===== config.mk =====
export PLATFORM = ihp-sg13g2
export DESIGN_NAME = uart_oversample_sampler
export DESIGN_NICKNAME = d
export VERILOG_FILES = /design/src/rtl/uart_pkg.sv /design/src/rtl/sync_ff_chain.sv /design/src/rtl/uart_oversample_sampler.sv
export SDC_FILE = /design/constraint.sdc
export NUM_CORES = 1
export LEC_CHECK = 0
export BUFFER_PORTS_ARGS = -buffer_cell sg13g2_buf_2
export CORE_ASPECT_RATIO = 1.75
export CORE_UTILIZATION = 23
export CTS_CLUSTER_SIZE = 4
export DETAILED_ROUTE_END_ITERATION = 8
export SLEW_MARGIN = 20
export SYNTH_ARGS = -nofsm -noshare
export SYNTH_HDL_FRONTEND = slang
export SYNTH_SLANG_ARGS = --single-unit

===== constraint.sdc =====
create_clock -name clk -period 1.35 [get_ports clk]
set_input_delay 0.135 -clock clk [delete_from_list [all_inputs] [get_ports clk]]
set_output_delay 0.135 -clock clk [all_outputs]
set_load 0.005 [all_outputs]

===== src/rtl/uart_pkg.sv =====
// Shared types and helpers for the UART oversampling sampler: FSM states, decision-phase math, voting.
package uart_pkg;

    typedef enum logic [1:0] {
        IDLE = 2'd0,
        RUN  = 2'd1,
        DONE = 2'd2
    } sampler_state_e;

    localparam int MAX_VOTE = 32;

    // Phase at which the last sample of the centred window has been shifted in.
    function automatic int decision_phase(input int os, input int vw, input int cp);
        return (cp + vw / 2) % os;
    endfunction

    // True when that phase lies in the second bit period, so the first match after RUN entry is too early.
    function automatic logic decision_waits_wrap(input int os, input int vw, input int cp);
        return (cp + vw / 2) >= os;
    endfunction

    function automatic int popcount(input logic [MAX_VOTE-1:0] win);
        int cnt;
        cnt = 0;
        for (int i = 0; i < MAX_VOTE; i++) begin
            if (win[i]) cnt++;
        end
        return cnt;
    endfunction

    function automatic logic majority_vote(input logic [MAX_VOTE-1:0] win, input int width);
        return popcount(win) >= (width + 1) / 2;
    endfunction

endpackage


===== src/rtl/sync_ff_chain.sv =====
// Input synchroniser: DEPTH flops on clk_i, cleared by rst_i; DEPTH=0 passes d_i straight through.
module sync_ff_chain #(
    parameter int DEPTH = 2
) (
    input  logic clk_i,
    input  logic rst_i,
    input  logic d_i,
    output logic q_o
);

    generate
        if (DEPTH == 0) begin : g_bypass
            assign q_o = d_i;
        end else begin : g_chain
            logic [DEPTH-1:0] chain_q;

            always_ff @(posedge clk_i or posedge rst_i) begin
                if (rst_i) begin
                    chain_q <= '0;
                end else begin
                    chain_q <= (chain_q << 1) | DEPTH'(d_i);
                end
            end

            assign q_o = chain_q[DEPTH-1];
        end
    endgenerate

endmodule


===== src/rtl/uart_oversample_sampler.sv =====
// UART RX oversampling sampler: majority vote around a programmable phase, frame bit tracking.
// Define UART_SAMPLER_NOISE_FLAG_EN to build the non-unanimous-window noise flag; otherwise it is tied 0.
module uart_oversample_sampler
    import uart_pkg::*;
#(
    parameter int OVERSAMPLE   = 16,
    parameter int VOTE_WIDTH   = 5,
    parameter int CENTER_PHASE = 15,
    parameter int FRAME_BITS   = 10,
    parameter int SYNC_STAGES  = 2
) (
    input  logic                            clk,
    input  logic                            rst,
    input  logic                            enable,
    input  logic                            raw_data,
    output logic                            estimated_data,
    output logic                            estimate_ready,
    output logic [$clog2(FRAME_BITS+1)-1:0] bit_index,
    output logic                            frame_done,
    output logic                            noise_detected
);

    localparam int              PW         = $clog2(OVERSAMPLE);
    localparam int              BW         = $clog2(FRAME_BITS + 1);
    localparam logic [PW-1:0]   DEC_PHASE  = PW'(decision_phase(OVERSAMPLE, VOTE_WIDTH, CENTER_PHASE));
    localparam logic            WAIT_WRAP  = decision_waits_wrap(OVERSAMPLE, VOTE_WIDTH, CENTER_PHASE);
    localparam logic [PW-1:0]   LAST_PHASE = PW'(OVERSAMPLE - 1);
    localparam logic [BW-1:0]   LAST_BIT   = BW'(FRAME_BITS - 1);

    sampler_state_e        state_q, state_d;
    logic [PW-1:0]         phase_q, phase_d;
    logic                  wrapped_q, wrapped_d;
    logic [VOTE_WIDTH-1:0] window_q, window_d, win_next;
    logic [BW-1:0]         est_cnt_q, est_cnt_d;
    logic [BW-1:0]         bit_index_q, bit_index_d;
    logic                  data_q, data_d;
    logic                  ready_q, ready_d;
    logic                  done_q, done_d;
    logic                  sd, decide, vote;

    sync_ff_chain #(.DEPTH(SYNC_STAGES)) u_sync (
        .clk_i (clk),
        .rst_i (rst),
        .d_i   (raw_data),
        .q_o   (sd)
    );

    // The vote sees the sample arriving in the decision cycle, so the window is centred on CENTER_PHASE.
    assign win_next = (window_q << 1) | VOTE_WIDTH'(sd);
    assign vote     = majority_vote(MAX_VOTE'(win_next), VOTE_WIDTH);
    assign decide   = (state_q == RUN) && enable && (phase_q == DEC_PHASE) && (wrapped_q || !WAIT_WRAP);

    always_comb begin
        state_d     = state_q;
        phase_d     = phase_q;
        wrapped_d   = wrapped_q;
        window_d    = window_q;
        est_cnt_d   = est_cnt_q;
        bit_index_d = bit_index_q;
        data_d      = data_q;
        ready_d     = 1'b0;
        done_d      = 1'b0;
        if ((state_q == IDLE) || !enable) begin
            phase_d     = '0;
            wrapped_d   = 1'b0;
            window_d    = '0;
            est_cnt_d   = '0;
            bit_index_d = '0;
        end
        case (state_q)
            IDLE: if (enable) state_d = RUN;
            RUN: begin
                if (!enable) begin
                    state_d = IDLE;
                end else begin
                    phase_d   = (phase_q == LAST_PHASE) ? '0 : phase_q + PW'(1);
                    wrapped_d = wrapped_q | (phase_q == LAST_PHASE);
                    window_d  = win_next;
                    if (decide) begin
                        ready_d     = 1'b1;
                        data_d      = vote;
                        bit_index_d = est_cnt_q;
                        est_cnt_d   = est_cnt_q + BW'(1);
                        if (est_cnt_q == LAST_BIT) begin
                            done_d  = 1'b1;
                            state_d = DONE;
                        end
                    end
                end
            end
            DONE: if (!enable) state_d = IDLE;
            default: state_d = IDLE;
        endcase
    end

`ifdef UART_SAMPLER_NOISE_FLAG_EN
    logic noise_q, noise_d;
    int   ones;

    always_comb begin
        ones    = popcount(MAX_VOTE'(win_next));
        noise_d = decide && (ones != 0) && (ones != VOTE_WIDTH);
    end

    assign noise_detected = noise_q;
`else
    assign noise_detected = 1'b0;
`endif

    always_ff @(posedge clk or posedge rst) begin
        if (rst) begin
            state_q     <= IDLE;
            phase_q     <= '0;
            wrapped_q   <= 1'b0;
            window_q    <= '0;
            est_cnt_q   <= '0;
            bit_index_q <= '0;
            data_q      <= 1'b0;
            ready_q     <= 1'b0;
            done_q      <= 1'b0;
`ifdef UART_SAMPLER_NOISE_FLAG_EN
            noise_q     <= 1'b0;
`endif
        end else begin
            state_q     <= state_d;
            phase_q     <= phase_d;
            wrapped_q   <= wrapped_d;
            window_q    <= window_d;
            est_cnt_q   <= est_cnt_d;
            bit_index_q <= bit_index_d;
            data_q      <= data_d;
            ready_q     <= ready_d;
            done_q      <= done_d;
`ifdef UART_SAMPLER_NOISE_FLAG_EN
            noise_q     <= noise_d;
`endif
        end
    end

    assign estimated_data = data_q;
    assign estimate_ready = ready_q;
    assign bit_index      = bit_index_q;
    assign frame_done     = done_q;

endmodule


==> results of run 1 <==
==> layer usage <==
layer	share of wire [%]	wire length (µm)
Metal4	5.4	164
Metal5	0.065	2
Metal2	62	1900
Metal3	32	991
==> logic make-up after synthesis <==
family	after synthesis	synth area share (%)
compound gates	24	12.3
buf+inv	12	3.76
flops	24	60.9
mux	2	1.88
other cells	1	0.376
simple gates	46	20.8
==> power by group through the flow <==
| stage | clock network [W] | registers, W | logic (W) |
|---|---|---|---|
| after floorplan | 0 | 0.000981 | 0.0000243 |
| after global placement | 0 | 0.000983 | 0.0000374 |
| after detailed placement | 0 | 0.000983 | 0.0000375 |
| after CTS | 0.000293 | 0.000971 | 0.0000375 |
| after global routing | 0.000318 | 0.000971 | 0.0000415 |
| final | 0.000280 | 0.000972 | 0.0000370 |
==> flip-flops by register name, indices dropped and copies added, names as in the netlist <==
signal                  flops
bit_index                   4
est_cnt_q                   4
estimate_ready              1
estimated_data              1
frame_done                  1
phase_q                     4
state_q                     2
u_sync.g_chain.chain_q      2
window_q                    4
wrapped_q                   1
==> worst max-delay path, stage by stage (launching register included) <==
cell and delay [ns]:
sg13g2_dfrbpq_1 0.26, sg13g2_nor2b_2 0.22, sg13g2_nand4_1 0.17, sg13g2_buf_1 0.17
sg13g2_buf_1 0.13, sg13g2_o21ai_1 0.10
==> path summary, 6_finish.rpt <==
kind	end	slack [ns]	cells past startpoint
min reg2reg	u_sync.g_chain.chain_q[1]$_DFF_PP0_	0.20	0
min in group asynchronous	phase_q[0]$_DFF_PP0_	0.25	2
max reg2reg	bit_index[0]$_DFF_PP0_	0.17	5
min	u_sync.g_chain.chain_q[0]$_DFF_PP0_	0.03	1
max	bit_index[0]$_DFF_PP0_	0.17	5
max in group asynchronous	estimate_ready$_DFF_PP0_	0.75	4
==> cell type report <==
| class | count | area share, % |
|---|---|---|
| tie cells | 1 | 0.340 |
| multi-input cells | 72 | 31.6 |
| repair buffers | 18 | 7.14 |
| clock buffers | 5 | 3.40 |
| flip-flops and latches | 24 | 55.1 |
| inverters | 9 | 2.38 |
==> stage by stage <==
| step | hold slack (ns) | setup slack (ns) | instance area (µm²) | instances |
|---|---|---|---|---|
| global placement | 0.184 | 0.237 | 2060 | 124 |
| finish | 0.0296 | 0.175 | 2130 | 129 |
| global route | 0.0129 | 0.0634 | 2130 | 129 |
| CTS | 0.0208 | 0.176 | 2130 | 129 |
| floorplan | 0.167 | 0.304 | 1930 | 109 |
| detailed placement | 0.184 | 0.216 | 2060 | 124 |
==> layout by cell type, fill, tap and decap left out <==
| cell type | netlist | final |
|---|---|---|
| sg13g2_nor3_1 | 4 | 4 |
| sg13g2_nand3_1 | 8 | 8 |
| sg13g2_and2_1 | 2 | 2 |
| sg13g2_mux2_1 | 2 | 2 |
| sg13g2_a21o_1 | 2 | 2 |
| sg13g2_nand4_1 | 3 | 3 |
| sg13g2_inv_2 | 1 | 1 |
| sg13g2_dfrbpq_1 | 24 | 24 |
| sg13g2_buf_2 | 0 | 12 |
| sg13g2_nor2b_2 | 1 | 1 |
| sg13g2_buf_4 | 0 | 5 |
| sg13g2_inv_1 | 8 | 8 |
| sg13g2_buf_1 | 3 | 6 |
| sg13g2_nand3b_1 | 2 | 2 |
| sg13g2_o21ai_1 | 11 | 11 |
| sg13g2_nor2_1 | 13 | 13 |
| sg13g2_a221oi_1 | 1 | 1 |
| sg13g2_a21oi_1 | 6 | 6 |
| sg13g2_a22oi_1 | 4 | 4 |
| sg13g2_nand2_1 | 5 | 5 |
| sg13g2_nand2b_1 | 4 | 4 |
| sg13g2_nor2b_1 | 4 | 4 |
| sg13g2_tielo | 1 | 1 |
==> Implementation_results.wiki, run 1 <==
{| class="wikitable"
! Metric !! Value
|-
| Outcome || finished, final reports clean
|-
| Maximum Capacitance Violations || 0
|-
| Cell taking the most area after synthesis || sg13g2_dfrbpq_1
|-
| Final Critical Period || roughly 1.2 ns
|-
| Area occupied by multi-input gates || 675 µm²
|-
| Post-synth top flop || sg13g2_dfrbpq_1
|-
| Power Density || 604 mW/mm²
|-
| Warning count from the yosys run || 1
|-
| Share of power burned in registers || 75.4%
|-
| Total Power || about 0.0013 W
|-
| Sum of routed wire length over all layers || approximately 3000 µm
|-
| TritonCTS clock tree || done
|-
| Syn Area/Cell || between 15 and 20 µm²
|-
| Maximum VDD drop || around 1.8 mV
|-
| Nets || around 140
|-
| Layout area overhead || 10.5%
|-
| Top post-synthesis cells by count || sg13g2_dfrbpq_1 (24), sg13g2_nor2_1 (13), sg13g2_o21ai_1 (11)
|-
| Area fraction of the dominant cell type after synthesis || between 60% and 70%
|-
| Die height || 156 µm
|-
| Timing startpoint of the critical path || state_q[0]$_DFFE_PP0P_
|-
| Critical Path Fanout Max || 8
|-
| Synthesis-stage register bit count || 24
|-
| Initial standard-cell utilization of the core || between 20% and 30%
|-
| Endpoint required time on the critical path || 1.41 ns
|-
| Start of the worst register-to-register path || state_q[0]$_DFFE_PP0P_
|-
| Clk Latency, worst-skew pair || roughly 0.19 ns
|-
| Leak pwr || approximately 370 nW
|-
| Number of clock sinks seen by CTS || 24
|-
| Pins over their fanout limit || 0
|-
| Layout filler cell count || slightly below 600
|-
| Congestion Overflow GR || 0
|-
| Largest net degree at the start of global routing || 9
|-
| Die area || ~0.016 mm²
|-
| Setup-failing EPs final || 0
|-
| CTS-repair resized insts || 0
|-
| Iteration count of the initial detailed-routing pass || 4
|-
| Switching part of the total power || a little over an eighth
|-
| Combined area of all synthesized cells || around 0.0019 mm²
|-
| Power dissipated by switching net loads || ~0.00017 W
|-
| Global route hottest layer || Metal2
|-
| Antenna violations before repair || 0
|-
| Wirelength per Cell || approximately 24 µm
|-
| Number of instances in the synthesized netlist || about 110
|-
| Net count of the mapped netlist || 113
|-
| Category of the worst setup path capture point || flip-flop
|-
| Relative slew slack || between 90% and 100%
|-
| Residual DRC || 0
|-
| Number of hold-repair buffers added at the cts stage || 0
|-
| IO Count || 12
|-
| Final TNS setup || 0 ns
|-
| Fraction of layout instances using a drive strength above 1 || between 10% and 20%
|-
| Worst Max-Slew Pin Slew || around 0.25 ns
|-
| Critical hold path startpoint || raw_data
|-
| Avg Vias per Cell || approximately 6.5
|-
| Routability Congestion || 0.447
|-
| Via count || about 830
|-
| Max Buffers Root-to-Sink || 2
|-
| Number of slew-limit violations in the final report || 0
|-
| Vias in the first global route || between 700 and 800
|-
| Number of design-rule violations left by the first detailed-router iteration || 48
|-
| Internal power component || approximately 0.0011 W
|-
| Count of buffers added by post-CTS timing repair for setup || 0
|-
| Library cell with the highest instance count after synthesis || sg13g2_dfrbpq_1
|-
| Seq/Total Area, Yosys || ~61%
|-
| Num tapcells || 0
|-
| Number of buffers inserted by port buffering || 10
|-
| Area used by sequential logic in the layout || about 0.0012 mm²
|-
| Gr usage total || roughly 2.8%
|-
| Final setup skew || approximately 0.0029 ns
|-
| Type of element launching the critical path || flip-flop
|-
| Number of buffers created by CTS || 5
|-
| FP Rows || 31
|-
| Die Width || 104 µm
|-
| Hold crit path type || in2reg
|-
| RSZ-0062 raised after global routing || false
|-
| Upper clock frequency limit || 851 MHz
|-
| Reg clk slew, reported paths || roughly 0.04 ns
|-
| Metal2 routing resource usage after global routing || under 10%
|-
| Data arrival time of the critical path || 1.23 ns
|-
| Post-layout utilization of the core || about a quarter
|-
| Final period utilization || between 80 and 90%
|-
| H-tree depth || 2
|-
| Detailed placement HPWL || roughly 2400 µm
|-
| Antenna-violating nets left || 0
|-
| Share of power burned in combinational logic || between 2 and 3%
|-
| Global routing Metal4 resource utilization || less than 1%
|-
| Global-route wire length before repair || 4760 µm
|-
| Ant diodes || 0
|-
| Share of total power in the clock network || about 22%
|-
| Global Route Metal3 Usage || around 3%
|-
| Number of hold violations in the final report || 0
|-
| Number of unique standard cell types used by synthesis || 21
|-
| CTS Root Cell || sg13g2_buf_4
|-
| Placeable Area || between 0.008 and 0.009 mm²
|-
| Critical path start-end classification || reg2reg
|-
| Biggest area contributors in the synthesized netlist || sg13g2_dfrbpq_1 (61%), sg13g2_o21ai_1 (5.2%), sg13g2_nor2_1 (4.9%), sg13g2_nand3_1 (3.8%), sg13g2_a21oi_1 (2.8%)
|}
Power figures use the tool's default switching activity.
==> run 2, diff against run 1 <==
- SLEW_MARGIN: 20 -> 15
- SYNTH_HIERARCHICAL: not set -> 1
==> Implementation_results.wiki, run 2 <==
{| class="wikitable"
! Metric !! Value
|-
| Outcome || finished, final reports clean (unchanged)
|-
| Combined area of all synthesized cells || 0.00196 mm² (was 0.00193 mm²)
|-
| Initial standard-cell utilization of the core || 24.1% (was 24.0%)
|-
| Wire length on Metal2 || 1890 µm (was 1900 µm)
|-
| Seq/Total Area, Yosys || 59.8% (was 60.9%)
|-
| Warning count from the yosys run || 4 (was 1)
|-
| CTS Root Cell || sg13g2_buf_4 (unchanged)
|-
| Top post-synthesis cells by count || sg13g2_dfrbpq_1 (24), sg13g2_nand2_1 (10), sg13g2_o21ai_1 (10) (was sg13g2_dfrbpq_1 (24), sg13g2_nor2_1 (13), sg13g2_o21ai_1 (11))
|-
| Wirelength per Cell || 23.4 µm (was 23.7 µm)
|-
| Post-synth top flop || sg13g2_dfrbpq_1 (unchanged)
|-
| Net count of the mapped netlist || 114 (was 113)
|-
| Endpoint required time on the critical path || 1.42 ns (was 1.41 ns)
|-
| Clk Latency, worst-skew pair || 0.19 ns (about the same)
|-
| FP Rows || 31 (unchanged)
|-
| Relative slew slack || 89.1% (was 90.1%)
|-
| Category of the worst setup path capture point || flip-flop (unchanged)
|-
| Hold crit path type || in2reg (unchanged)
|-
| Layout area overhead || 9.33% (was 10.5%)
|-
| Number of clock sinks seen by CTS || 24 (unchanged)
|-
| Power Density || 599 mW/mm² (was 604 mW/mm²)
|-
| H-tree depth || 2 (unchanged)
|-
| Routability Congestion || 0.459 (was 0.447)
|-
| Leading cell types in the layout, fill and taps excluded || sg13g2_dfrbpq_1 (24), sg13g2_nand2_1 (10), sg13g2_o21ai_1 (10), sg13g2_buf_2 (10), sg13g2_nor2_1 (9) (was sg13g2_dfrbpq_1 (24), sg13g2_nor2_1 (13), sg13g2_buf_2 (12))
|-
| Critical path start-end classification || reg2reg (unchanged)
|-
| Mux contribution to synthesized area || 2.77% (was 1.88%)
|-
| Iteration count of the initial detailed-routing pass || 4 (unchanged)
|-
| Number of buffers and inverters on the critical path || 1 (was 2)
|-
| Cell taking the most area after synthesis || sg13g2_dfrbpq_1 (unchanged)
|-
| Die height || 157 µm (was 156 µm)
|-
| Count of buffers added by post-CTS timing repair for setup || 0 (unchanged)
|-
| Number of slew-limit violations in the final report || 0 (unchanged)
|-
| IO Count || 12 (unchanged)
|-
| Avg Vias per Cell || 6.16 (was 6.47)
|-
| Gr usage total || 2.82% (was 2.81%)
|-
| Sequence of cells on the critical path || nand2b_1, nor4_2, buf_1, and2_1, a21o_1 (was nor2b_2, nand4_1, buf_1, buf_1, o21ai_1)
|-
| Number of hold violations in the final report || 0 (unchanged)
|-
| Leak pwr || 380 nW (was 371 nW)
|-
| Number of hold-repair buffers added at the cts stage || 0 (unchanged)
|-
| Post-synthesis compound-gate area fraction || 11.2% (was 12.3%)
|-
| Antenna-violating nets left || 0 (unchanged)
|-
| Fraction of layout instances using a drive strength above 1 || 13.3% (was 14.7%)
|-
| Data arrival time of the critical path || 1.28 ns (was 1.23 ns)
|-
| Number of instances in the synthesized netlist || 110 (was 109)
|-
| Final TNS setup || 0 ns (unchanged)
|-
| Vias in the first global route || 755 (was 780)
|-
| Most common cell after layout, fill and taps aside || sg13g2_dfrbpq_1 (unchanged)
|-
| Longest individual stage delay on the worst path || 0.28 ns (was 0.26 ns)
|-
| Die Width || 105 µm (was 104 µm)
|-
| Antenna violations before repair || 0 (unchanged)
|-
| CTS-repair resized insts || 0 (unchanged)
|-
| Maximum Capacitance Violations || 0 (unchanged)
|-
| Number of unique standard cell types used by synthesis || 24 (was 21)
|-
| Final Critical Period || 1.20 ns (was 1.18 ns)
|-
| Congestion Overflow GR || 0 (unchanged)
|-
| Final period utilization || 89.1% (was 87.1%)
|-
| Global-route wire length before repair || 4940 µm (was 4760 µm)
|-
| Pins over their fanout limit || 0 (unchanged)
|-
| Post-synthesis simple-gate area fraction || 22.0% (was 20.8%)
|-
| Number of buffers created by CTS || 5 (unchanged)
|-
| Upper clock frequency limit || 831 MHz (was 851 MHz)
|-
| Die area || 0.0165 mm² (was 0.0163 mm²)
|-
| Maximum VDD drop || 2.13 mV (was 1.78 mV)
|-
| Via count || 789 (was 834)
|-
| Placeable Area || 0.00816 mm² (was 0.00804 mm²)
|-
| Num tapcells || 0 (unchanged)
|-
| Type of element launching the critical path || flip-flop (unchanged)
|-
| Syn Area/Cell || 17.9 µm² (was 17.7 µm²)
|-
| Final setup skew || 0.00281 ns (was 0.00292 ns)
|-
| Worst path top cell family by delay || simple AND/OR/NAND/NOR gates (unchanged)
|-
| Synthesis-stage register bit count || 24 (unchanged)
|-
| Max Buffers Root-to-Sink || 2 (unchanged)
|-
| Worst Max-Slew Pin Slew || 0.274 ns (was 0.249 ns)
|-
| RSZ-0062 raised after global routing || false (unchanged)
|-
| Xor and xnor fraction of the mapped netlist area || 0% (unchanged)
|-
| Area fraction of the dominant cell type after synthesis || 59.8% (was 60.9%)
|-
| Critical Path Fanout Max || 8 (unchanged)
|-
| Metal4 layer wire length in the routed design || 114 µm (was 164 µm)
|-
| Dominant combinational cell family by area after synthesis || simple AND/OR/NAND/NOR gates (unchanged)
|-
| Reg clk slew, reported paths || 0.04 ns (about the same)
|-
| Biggest area contributors in the synthesized netlist || sg13g2_dfrbpq_1 (60%), sg13g2_o21ai_1 (4.6%), sg13g2_nand2_1 (3.7%), sg13g2_nand2b_1 (3.7%), sg13g2_nor2_1 (3.3%) (was sg13g2_dfrbpq_1 (61%), sg13g2_o21ai_1 (5.2%), sg13g2_nor2_1 (4.9%), sg13g2_nand3_1 (3.8%), sg13g2_a21oi_1 (2.8%))
|-
| Number of design-rule violations left by the first detailed-router iteration || 38 (was 48)
|-
| TritonCTS clock tree || done (unchanged)
|-
| Worst-case hold slack || 0.0325 ns (was 0.0296 ns)
|-
| Setup-failing EPs final || 0 (unchanged)
|-
| Number of buffers inserted by port buffering || 10 (unchanged)
|-
| Metal3 Routed Length || 994 µm (was 991 µm)
|-
| Ant diodes || 0 (unchanged)
|-
| Detailed placement HPWL || 2330 µm (was 2420 µm)
|-
| Library cell with the highest instance count after synthesis || sg13g2_dfrbpq_1 (unchanged)
|-
| Residual DRC || 0 (unchanged)
|-
| Sum of routed wire length over all layers || 2990 µm (was 3060 µm)
|-
| Largest net degree at the start of global routing || 9 (unchanged)
|-
| Slowest stage cell on the critical path || sg13g2_nor4_2 (was sg13g2_dfrbpq_1)
|-
| Nets || 134 (was 135)
|}
-- run 2: cells by family (layout without fill, tap and decap cells) --
kind of cell,after synthesis,count (layout)
compound gates,22,22
buf+inv,12,30
flops,24,24
mux,3,3
other cells,1,1
simple gates,48,48
-- run 2: path summary, 6_finish.rpt --
path | startpoint | end | slack, ns | depth (start not counted)
worst max-delay path | state_q[1]$_DFFE_PP0P_ | bit_index[0]$_DFF_PP0_ | 0.15 | 5
worst min-delay path | raw_data | u_sync/g_chain.chain_q[0]$_DFF_PP0_ | 0.03 | 1
worst max register to register | state_q[1]$_DFFE_PP0P_ | bit_index[0]$_DFF_PP0_ | 0.15 | 5
worst min register to register | u_sync/g_chain.chain_q[0]$_DFF_PP0_ | u_sync/g_chain.chain_q[1]$_DFF_PP0_ | 0.20 | 0
max in group asynchronous | rst | frame_done$_DFF_PP0_ | 0.78 | 3
min in group asynchronous | rst | u_sync/g_chain.chain_q[1]$_DFF_PP0_ | 0.15 | 2
-- run 2: final cells by class --
type	count	area, µm²
clock buffer	5	72.6
fill	568	6010
inverter	8	45.4
multi-input combinational	73	706
sequential	24	1180
tie	1	7.26
timing repair buffer	17	142
-- run 2: power breakdown --
group          internal (W)  switching, W
sequential         0.000965    0.00000624
combinational     0.0000130     0.0000240
clock              0.000136      0.000141
total               0.00111      0.000171
-- run 2: per-stage QoR --
| stage | total power (W) | cells | cell area, µm² | util, % | setup slack (ns) |
|---|---|---|---|---|---|
| finish | 0.00129 | 128 | 2150 | 26.3 | 0.147 |
| global route | 0.00133 | 128 | 2150 | 26.3 | 0.0312 |
| CTS | 0.00130 | 128 | 2150 | 26.3 | 0.151 |
| detailed placement | 0.00102 | 123 | 2080 | 25.5 | 0.166 |
| global placement | 0.00102 | 123 | 2080 | 25.5 | 0.217 |
| floorplan | 0.00101 | 110 | 1970 | - | 0.340 |
-- run 2: metal layers --
metal   vias to the layer above  part of all wire, %  GRT usage [%]
Metal5                        -                    0              0
Metal4                        0                  3.8              0
Metal3                       15                   33           3.25
Metal2                      345                   63           8.76
Metal1                      429                    -              -
